File: config.mk
export PLATFORM = ihp-sg13g2
export DESIGN_NAME = xor_accumulator
export DESIGN_NICKNAME = d
export VERILOG_FILES = /design/src/rtl/xor_pkg.sv /design/src/rtl/xor_reduce_tree.sv /design/src/rtl/xor_accumulator.sv
export SDC_FILE = /design/constraint.sdc
export NUM_CORES = 1
export LEC_CHECK = 0
export ABC_CLOCK_PERIOD_IN_PS = 1300
export BUFFER_PORTS_ARGS = -buffer_cell sg13g2_buf_4
export CAP_MARGIN = 20
export CORE_MARGIN = 17
export CORE_UTILIZATION = 52
export CTS_BUF_LIST = sg13g2_buf_2
export DETAILED_ROUTE_END_ITERATION = 10
export GPL_TIMING_DRIVEN = 1
export HOLD_SLACK_MARGIN = 0.08
export PLACE_DENSITY_LB_ADDON = 0.2
export SETUP_SLACK_MARGIN = 0.5
export SKIP_CTS_REPAIR_TIMING = 1
export SKIP_LAST_GASP = 1
export SYNTH_ARGS = -nofsm -noshare
export SYNTH_HDL_FRONTEND = slang
export SYNTH_SLANG_ARGS = --single-unit
File: constraint.sdc
create_clock -name clk -period 1.3 [get_ports clk]
set_clock_uncertainty 0.15 [all_clocks]
set_input_delay 0.13 -clock clk [delete_from_list [all_inputs] [get_ports clk]]
set_output_delay 0.13 -clock clk [all_outputs]
set_load 0.01 [all_outputs]
File: src/rtl/xor_pkg.sv
// Shared types and helpers for the XOR accumulation datapath.
package xor_pkg;

  typedef enum logic [1:0] {
    IDLE  = 2'd0,
    ACCUM = 2'd1,
    HOLD  = 2'd2
  } state_t;

  localparam int PAR_EVEN = 0;
  localparam int PAR_ODD  = 1;

  // Wide enough for any word this datapath carries; zero-extension leaves the XOR unchanged.
  localparam int XOR_FN_W = 256;

  function automatic logic xor_reduce(input logic [XOR_FN_W-1:0] word);
    return ^word;
  endfunction

endpackage

File: src/rtl/xor_reduce_tree.sv
// Balanced combinational XOR tree: folds a WIDTH-bit word to one parity bit.
// Zero latency; no handshake.
module xor_reduce_tree #(
  parameter int WIDTH = 8
) (
  input  logic [WIDTH-1:0] word,
  output logic             parity
);

  generate
    if (WIDTH == 1) begin : g_leaf
      assign parity = word[0];
    end else begin : g_split
      localparam int LO = WIDTH / 2;
      logic p_lo;
      logic p_hi;

      xor_reduce_tree #(.WIDTH(LO)) u_lo (
        .word   (word[LO-1:0]),
        .parity (p_lo)
      );

      xor_reduce_tree #(.WIDTH(WIDTH - LO)) u_hi (
        .word   (word[WIDTH-1:LO]),
        .parity (p_hi)
      );

      assign parity = p_lo ^ p_hi;
    end
  endgenerate

endmodule

File: src/rtl/xor_accumulator.sv
// Frame XOR/parity/beat-count engine; result registered one cycle after the closing beat,
// in_ready drops only while a result is held and out_ready is low. Optional check: XOR_ACC_CHECK_EN.
module xor_accumulator
  import xor_pkg::*;
#(
  parameter  int WIDTH     = 8,
  parameter  int MAX_BEATS = 16,
  parameter  int ODD       = 0,
  localparam int CW        = $clog2(MAX_BEATS + 1)
) (
  input  logic             clk,
  input  logic             rst,
  input  logic             in_valid,
  output logic             in_ready,
  input  logic [WIDTH-1:0] in_data,
  input  logic             in_last,
  output logic             out_valid,
  input  logic             out_ready,
  output logic [WIDTH-1:0] out_word,
  output logic             out_parity,
  output logic [CW-1:0]    out_beats,
  output logic             out_ovf
`ifdef XOR_ACC_CHECK_EN
  ,
  input  logic             exp_parity,
  output logic             out_err
`endif
);

  localparam logic [CW-1:0] MAX_CNT = CW'(MAX_BEATS);
  localparam logic          PAR_INV = (ODD == PAR_ODD);

  state_t           state;
  state_t           state_nxt;
  logic [WIDTH-1:0] acc;
  logic [WIDTH-1:0] acc_nxt;
  logic [CW-1:0]    cnt;
  logic [CW-1:0]    cnt_nxt;
  logic             accept;
  logic             close;
  logic             par_nxt;

  assign in_ready = (state != HOLD) || out_ready;
  assign accept   = in_valid && in_ready;

  always_comb begin
    state_nxt = state;
    acc_nxt   = acc;
    cnt_nxt   = cnt;
    close     = 1'b0;
    if (accept) begin
      // Only an open frame folds; from IDLE or a retiring HOLD the beat starts fresh.
      if (state == ACCUM) begin
        acc_nxt = acc ^ in_data;
        cnt_nxt = cnt + CW'(1);
      end else begin
        acc_nxt = in_data;
        cnt_nxt = CW'(1);
      end
      close     = in_last || (cnt_nxt == MAX_CNT);
      state_nxt = close ? HOLD : ACCUM;
    end else if ((state == HOLD) && out_ready) begin
      state_nxt = IDLE;
    end
  end

  xor_reduce_tree #(.WIDTH(WIDTH)) u_tree (
    .word   (acc_nxt),
    .parity (par_nxt)
  );

  always_ff @(posedge clk or posedge rst) begin
    if (rst) begin
      state <= IDLE;
    end else begin
      state <= state_nxt;
    end
  end

  always_ff @(posedge clk or posedge rst) begin
    if (rst) begin
      acc        <= '0;
      cnt        <= '0;
      out_valid  <= 1'b0;
      out_word   <= '0;
      out_parity <= PAR_INV;
      out_beats  <= '0;
      out_ovf    <= 1'b0;
    end else begin
      acc       <= acc_nxt;
      cnt       <= cnt_nxt;
      out_valid <= (state_nxt == HOLD);
      if (close) begin
        out_word   <= acc_nxt;
        out_parity <= par_nxt ^ PAR_INV;
        out_beats  <= cnt_nxt;
        out_ovf    <= !in_last;
      end
    end
  end

`ifdef XOR_ACC_CHECK_EN
  always_ff @(posedge clk or posedge rst) begin
    if (rst) begin
      out_err <= 1'b0;
    end else if (close) begin
      out_err <= ((par_nxt ^ PAR_INV) != exp_parity) || !in_last;
    end
  end
`endif

endmodule

==> impl_metrics.toml, run 1 <==
[status]
status = "finished, violations left"
violations = "negative setup slack"

[sta]
tns_ns = -0.8951
finalSetupViolations = 16
fin_ws_ns = -0.1452
tightest_slew_ns = 0.2336
final-hold-violation-count = 0
max_freq_ghz = 0.6919
hold_ws_ns = 0.03472
rsz0062_at_grt = "yes"
slew-limit-headroom_pct = 90.68
maxSlewViolCount = 0
period_share_pct = 111.2
fanout_violations = 0
min_period_ns = 1.445

[yosys]
yosysWarnings = 1
synth.avg_cell_area_um2 = 17.88
synthCells = 169
synth_xor_area_share_pct = 3.363
synth-compound-area-share_pct = 16.70
synthMostInstantiatedCell = "dfrbpq_1"
synth_area_leaders = "dfrbpq_1 50%, mux2_1 8.4%, o21ai_1 7.8%"
ys_seq_area_share_pct = 50.27
synth.area.mux_share_pct = 9.730
yosysTopAreaCellShare_pct = 50.27
synth_area_leader_cell = "dfrbpq_1"
netlist_top_cells_count = "31 x dfrbpq_1, 26 x o21ai_1, 14 x mux2_1"
ys_ff_latch = 31
netlist_area_mm2 = 0.003021
synth-simple-area-share_pct = 13.09
synthFlopType = "dfrbpq_1"
synth_comb_area_leader = "compound AO/OA/AOI/OAI gates"
synth_nets = 182
ys_types = 24

[setup_path]
end_kind = "flop"
cp.required_ns = 1.26
reg2regPathDepth = 7
worstPathMaxFanout = 8
crit_arrival_ns = 1.40
crit_type = "flop to flop"
rr_endpoint = "out_parity"
timing.rr.start = "state[1]"
critPathLaunchType = "flop"
r2r_slack_ns = -0.15
crit_end = "out_parity"
crit_path_start = "state[1]"

[global_route]
antenna_found_initial = 0
grt_pass1_wl_um = 8985
grt_use_total_pct = 6.742
grt_pass1_vias = 1460
grt_overflow = 0
grt_max_degree = 9

[cts]
cts_tree = "built"
cts_root_buf = "buf_2"
clockBufferDepth = 2
clkLatencyLatePin_ns = 0.24
numCtsBuffers = 9
path_clk_slew_ns = 0.05
clock_sinks = 31
cts_max_level = 3

[placement]
portBuffers = 29
gp_congestion = 0.4938
dp.cells = 222
dp_hpwl_um = 4174
placed_area_mm2 = 0.003603
post-place-ws_ns = -0.1383

[final_layout]
fin_area_mm2 = 0.004133
syn2layout_area_growth_pct = 36.82
nNetsFinal = 271
antenna_cells = 0
fin_cells = 257
postLayoutCoreUtil_pct = 75.88
drive_gt1_share_pct = 32.68

[routing]
wire_per_inst_um = 23.39
drt_drc_violations_left = 0
final_antenna_net_count = 0
routed_wl_um = 6010
drtIter0Drc = 136
vias = 1512
viasPerCell = 5.883
drtPass1Iterations = 4

[floorplan]
core_mm2 = 0.005447
nWellTaps = 0
die_area_mm2 = 0.01215
dieHeight_um = 110.2
chipWidth_um = 110.2
initial_core_util_pct = 55.46
ios = 30
std_cell_rows = 19

[run]
maxCapViolCount = 0

[power]
vdd_drop_max_mv = 7.357
power_density_mw_per_mm2 = 771.6
p_leak_nw = 118.5
p_total_mw = 3.189

[worst_hold_path]
hp-class = "input port to flop"
state kept, by name, summed over array words and instances, names as in the netlist:
signal / flops
state: 2
out_valid: 1
out_word: 8
out_parity: 1
out_beats: 5
out_ovf: 1
acc: 8
cnt: 5
cell type report:
type | instances | area, µm²
Multi-Input combinational cell | 115 | 1341
Clock buffer | 9 | 81.65
Inverter | 13 | 72.58
Sequential cell | 31 | 1551
Fill cell | 231 | 1314
Clock inverter | 1 | 5.443
Timing Repair Buffer | 88 | 1081
cells by family (layout without fill, tap and decap cells):
family          count (synthesis)  after routing
compound gates                 47             47
simple gates                   45             45
flops                          31             31
buf+inv                        23            111
mux                            16             16
xor+xnor                        7              7
layout by cell type, fill, tap and decap left out, drive strengths merged:
cell type	Yosys	final
nor4	2	2
nand2	10	10
nand2b	9	9
nand4	1	1
o21ai	26	26
and2	3	3
nor2b	6	6
xnor2	7	7
or2	9	9
a22oi	1	1
dfrbpq	31	31
inv	13	14
buf	10	95
dlygate4sd3	0	2
a221oi	8	8
nor2	5	5
a21o	9	9
mux2	16	16
a21oi	3	3
power by group:
group	internal, mW	switching (mW)
combinational	0.653	0.405
clock	0.137	0.206
sequential	1.65	0.135
routing by layer:
metal   up-vias  track usage [%]  wire, µm
Metal5        -                0         0
Metal2      681            18.14      3424
Metal1      784                -         -
Metal4        0                0       234
Metal3       47            9.900      2350
critical path, stage by stage, from the launching register on:
cell and delay [ns]:
dfrbpq_2 0.22, nand2b_2 0.06, and2_2 0.14, a221oi_1 0.25
xnor2_1 0.18, xnor2_1 0.13, xnor2_1 0.11, o21ai_1 0.09
how the worst min path moves through the flow:
stage	start	slack, ns	end	cells after the start
global route	in_data[2]	0.02	acc[2]	4
floorplan	in_last	0.06	out_ovf	1
finish	in_data[2]	0.03	acc[2]	4
detailed placement	out_parity	0.13	out_parity	2
CTS	in_last	-0.1	out_ovf	2
global placement	out_parity	0.13	out_parity	2
(Power assumes the default switching activity.)
==> run 2, diff against run 1 <==
- ABC_CLOCK_PERIOD_IN_PS: 1300 -> 1400
- CORE_UTILIZATION: 52 -> 58
- clock period: 1.3 -> 1.4 ns (I/O delays scaled with it)
==> run 2 against run 1 <==
Compared with the run above:
- the flow still finishes with violations (negative setup slack)
- sequential share of layout area is 2.0 points higher
- critical path depth rose by 1
- final area decreased by 6.8%
- register-to-register slack better by 0.096 ns
- flip-flop and latch count unchanged
- global-route usage grew 0.60 points
- die area decreased by 7.2%
- count of clock-buffer cells in the layout unchanged
- utilization is 3.3 points higher
- maximum frequency shrank 0.24%
==> impl_metrics.toml, run 2 (synthesis results as in run 1) <==
[floorplan]
dieHeight_um = 106.2
die_area_mm2 = 0.01127
core_mm2 = 0.004866
nWellTaps = 0
std_cell_rows = 18
chipWidth_um = 106.2
ios = 30
initial_core_util_pct = 62.08

[setup_path]
crit_end = "out_parity"
crit_type = "flop to flop"
cp.required_ns = 1.36
crit_path_start = "state[1]"
worstPathMaxFanout = 4
timing.rr.start = "state[1]"
critPathLaunchType = "flop"
rr_endpoint = "out_parity"
r2r_slack_ns = -0.05
end_kind = "flop"
crit_arrival_ns = 1.41
reg2regPathDepth = 8

[cts]
cts_max_level = 3
path_clk_slew_ns = 0.06
cts_tree = "built"
cts_root_buf = "buf_2"
clkLatencyLatePin_ns = 0.24
clockBufferDepth = 2
numCtsBuffers = 9
clock_sinks = 31

[routing]
drtPass1Iterations = 5
vias = 1465
wire_per_inst_um = 24.53
final_antenna_net_count = 0
viasPerCell = 6.104
drt_drc_violations_left = 0
drtIter0Drc = 137
routed_wl_um = 5887

[final_layout]
layout.cells.most_common = "buf_4"
fin_cells = 240
antenna_cells = 0
reg_top3 = "acc (8), out_word (8)"
nNetsFinal = 254
drive_gt1_share_pct = 27.92
final_cell_mix = "33 x buf_4, 28 x dfrbpq_1, 26 x o21ai_1, 26 x buf_1, 15 x buf_2"
postLayoutCoreUtil_pct = 79.19
fin_area_mm2 = 0.003854
syn2layout_area_growth_pct = 27.57
fillCellCount = 189

[power]
p_total_mw = 2.727
vdd_drop_max_mv = 8.341
power_density_mw_per_mm2 = 707.6
p_leak_nw = 94.95

[sta]
final-hold-violation-count = 0
period_share_pct = 103.5
slew-limit-headroom_pct = 90.64
min_period_ns = 1.449
fin_ws_ns = -0.04877
max_freq_ghz = 0.6902
finalSetupViolations = 1
tightest_slew_ns = 0.2346
rsz0062_at_grt = "yes"
fanout_violations = 0
maxSlewViolCount = 0

[global_route]
grt_overflow = 0
grt_pass1_wl_um = 8820
antenna_found_initial = 0
grt_use_total_pct = 7.343
grt_pass1_vias = 1413
grt_max_degree = 9

[placement]
dp.cells = 218
gp_congestion = 0.5008
dp_hpwl_um = 4345
portBuffers = 29
placed_area_mm2 = 0.003591

[status]
violations = "negative setup slack"
status = "finished, violations left"

[run]
maxCapViolCount = 0

[worst_hold_path]
hp-class = "input port to flop"
## run 2: changes by cell type in the layout (fill, tap and decap cells not counted)
cell / change
buf_1: -18
nand2b_2: -1
nand2_2: -1
nor2b_1: -1
buf_2: -2
nor2b_2: +1
nand2b_1: +1
dlygate4sd3_1: +2
buf_4: +17
nand2_1: +1
dfrbpq_2: -15
buf_8: -16
dfrbpq_1: +15
## run 2: per-layer routing
| metal | up-vias | routed length (µm) | global-route usage [%] | share of wire (%) |
|---|---|---|---|---|
| Metal1 | 754 | - | - | - |
| Metal2 | 662 | 3490 | 20.66 | 59 |
| Metal3 | 49 | 2178 | 10.06 | 37 |
| Metal4 | 0 | 218 | 0 | 3.7 |
| Metal5 | - | 0 | 0 | 0 |
## run 2: cell type report
cell class	count	area (µm²)	share of cell area (%)
Clock buffer	9	81.65	2.119
Clock inverter	1	5.443	0.1412
Inverter	13	72.58	1.883
Multi-Input combinational cell	115	1335	34.65
Sequential cell	31	1524	39.55
Timing Repair Buffer	71	834.6	21.66
## run 2: critical path, cell delays in order, from the launching register on
cell	delay, ns
dfrbpq_2	0.23
buf_1	0.12
nor2b_1	0.04
mux2_1	0.12
a221oi_1	0.20
xnor2_1	0.15
xnor2_1	0.13
xnor2_1	0.09
o21ai_1	0.10
## run 2: stage by stage
stage / TNS [ns] / hold slack, ns / setup slack, ns
6_report: -0.04877 / 0.04484 / -0.04877
5_1_grt: -0.4302 / 0.02083 / -0.1399
4_1_cts: -0.6563 / -0.08915 / -0.07904
3_5_place_dp: -0.3480 / 0.1372 / -0.06333
3_3_place_gp: -0.2714 / 0.1310 / -0.04136
2_1_floorplan: 0 / 0.06928 / 0.04469
## run 2: report_power, final
group | internal, mW | switching (mW)
clock | 0.128 | 0.191
combinational | 0.442 | 0.340
sequential | 1.51 | 0.116
## run 2: worst min-delay path by stage
stage                from       to  slack [ns]  depth (start not counted)
6_report       in_data[2]   acc[2]        0.04                          4
5_1_grt        in_data[2]   acc[2]        0.02                          4
4_1_cts           in_last  out_ovf       -0.09                          2
3_5_place_dp      out_ovf  out_ovf        0.14                          2
3_3_place_gp      out_ovf  out_ovf        0.13                          2
2_1_floorplan     in_last  out_ovf        0.07                          1
==> run 3, diff against run 2 <==
- ABC_CLOCK_PERIOD_IN_PS: 1400 -> 1500
- CAP_MARGIN: 20 -> default
- clock period: 1.4 -> 1.5 ns (I/O delays scaled with it)
==> run 3 against run 2 <==
Compared with the run above:
- the run now ends clean
- clock power down 6.3%
- wire length up 3.9%
- cell count up 4.2%
- sequential share of layout area down 1.2 points
- non-clock buffer count up 10
- flip-flop and latch count unchanged
==> impl_metrics.toml, run 3 (synthesis results as in run 1) <==
[status]
status = "finished clean"

[routing]
final_antenna_net_count = 0
wire_per_inst_um = 24.46
vias = 1537
viasPerCell = 6.148
routed_wl_um = 6114
drtIter0Drc = 197
drt_drc_violations_left = 0
drtPass1Iterations = 4

[cts]
clockBufferDepth = 2
numCtsBuffers = 9
cts_tree = "built"
clkLatencyLatePin_ns = 0.24
path_clk_slew_ns = 0.06
clock_sinks = 31
cts_root_buf = "buf_2"
cts_max_level = 3

[power]
vdd_drop_max_mv = 4.473
power_density_mw_per_mm2 = 648.7
p_total_mw = 2.581
p_leak_nw = 90.60

[global_route]
grt_use_total_pct = 7.211
grt_pass1_vias = 1419
grt_pass1_wl_um = 8719
grt_overflow = 0
grt_max_degree = 9
antenna_found_initial = 0

[sta]
fanout_violations = 0
tightest_slew_ns = 0.2439
maxSlewViolCount = 0
rsz0062_at_grt = "yes"
finalSetupViolations = 0
final-hold-violation-count = 0
min_period_ns = 1.468
period_share_pct = 97.85
hold_ws_ns = 0.01124
slew-limit-headroom_pct = 90.27
max_freq_ghz = 0.6813

[final_layout]
drive_gt1_share_pct = 28.40
final_cell_mix = "36 x buf_1, 31 x buf_4, 28 x dfrbpq_1, 26 x o21ai_1"
layout.cells.most_common = "buf_1"
antenna_cells = 0
reg_top3 = "acc (8), out_word (8)"
fillCellCount = 178
syn2layout_area_growth_pct = 31.71
nNetsFinal = 264

[floorplan]
chipWidth_um = 106.2
ios = 30
initial_core_util_pct = 62.08
std_cell_rows = 18
dieHeight_um = 106.2
nWellTaps = 0
die_area_mm2 = 0.01127
core_mm2 = 0.004866

[setup_path]
critPathLaunchType = "flop"
cp.required_ns = 1.45
crit_arrival_ns = 1.42
path_cells = "nand2b_2, and2_2, a221oi_1, xnor2_1, xnor2_1, xnor2_1, o21ai_1"
worstPathMaxFanout = 8
cpMaxStageDelayCell = "a221oi_1"
max_stage_delay_ns = 0.24
crit_top_cell = "xnor2_1"
crit_type = "flop to flop"
end_kind = "flop"

[worst_hold_path]
hp-class = "input port to flop"

[placement]
gp_congestion = 0.5088
dp_hpwl_um = 4189
portBuffers = 29

[run]
maxCapViolCount = 0
[run 3: worst max-delay path: cells and delay by family (launching register included)]
family,cells,cell delay [ns]
and+or+nand+nor,2,0.25
AOI/OAI and AO/OA,2,0.34
xor gates and xnor gates,3,0.38
DFF,1,0.22
[run 3: per-layer routing]
metal / vias up / track usage, % / wire (µm) / share of wire [%]
Metal5: - / 0 / 0 / 0
Metal3: 63 / 9.792 / 2320 / 38
Metal2: 707 / 20.00 / 3457 / 57
Metal4: 0 / 0.3930 / 336 / 5.5
Metal1: 767 / - / - / -
[run 3: power breakdown]
part	internal [mW]	switching (mW)
registers	1.41	0.108
clock network	0.119	0.179
logic	0.437	0.328
total	1.96	0.616
[run 3: final timing paths]
kind | from | cells past startpoint | slack [ns] | end
worst min-delay path | in_valid | 3 | 0.01 | cnt[0]
min in group asynchronous | rst | 3 | 0.12 | cnt[0]
worst max-delay path | state[1] | 7 | 0.03 | out_parity
worst max register to register | state[1] | 7 | 0.03 | out_parity
max in group asynchronous | rst | 3 | 0.76 | cnt[2]
worst min register to register | out_parity | 2 | 0.15 | out_parity
[run 3: cell type report]
cell class,instances,area (µm²),area share (%)
sequential,31,1524,38.30
multi-input combinational,115,1348,33.88
timing repair buffer,81,947.1,23.80
clock buffer,9,81.65,2.052
inverter,13,72.58,1.824
clock inverter,1,5.443,0.1368
[run 3: through the flow]
stage	setup TNS [ns]	instance area (µm²)	instances	utilization, %	worst slack [ns]
floorplan	0	3077	169	-	0.1347
global placement	-0.0004444	3531	214	72.56	-0.0004444
detailed placement	-0.1556	3531	214	72.56	-0.02801
CTS	-0.0002500	3618	224	74.35	-0.0002500
global route	-0.09528	3979	250	81.77	-0.09528
finish	0	3979	250	81.77	0.03226
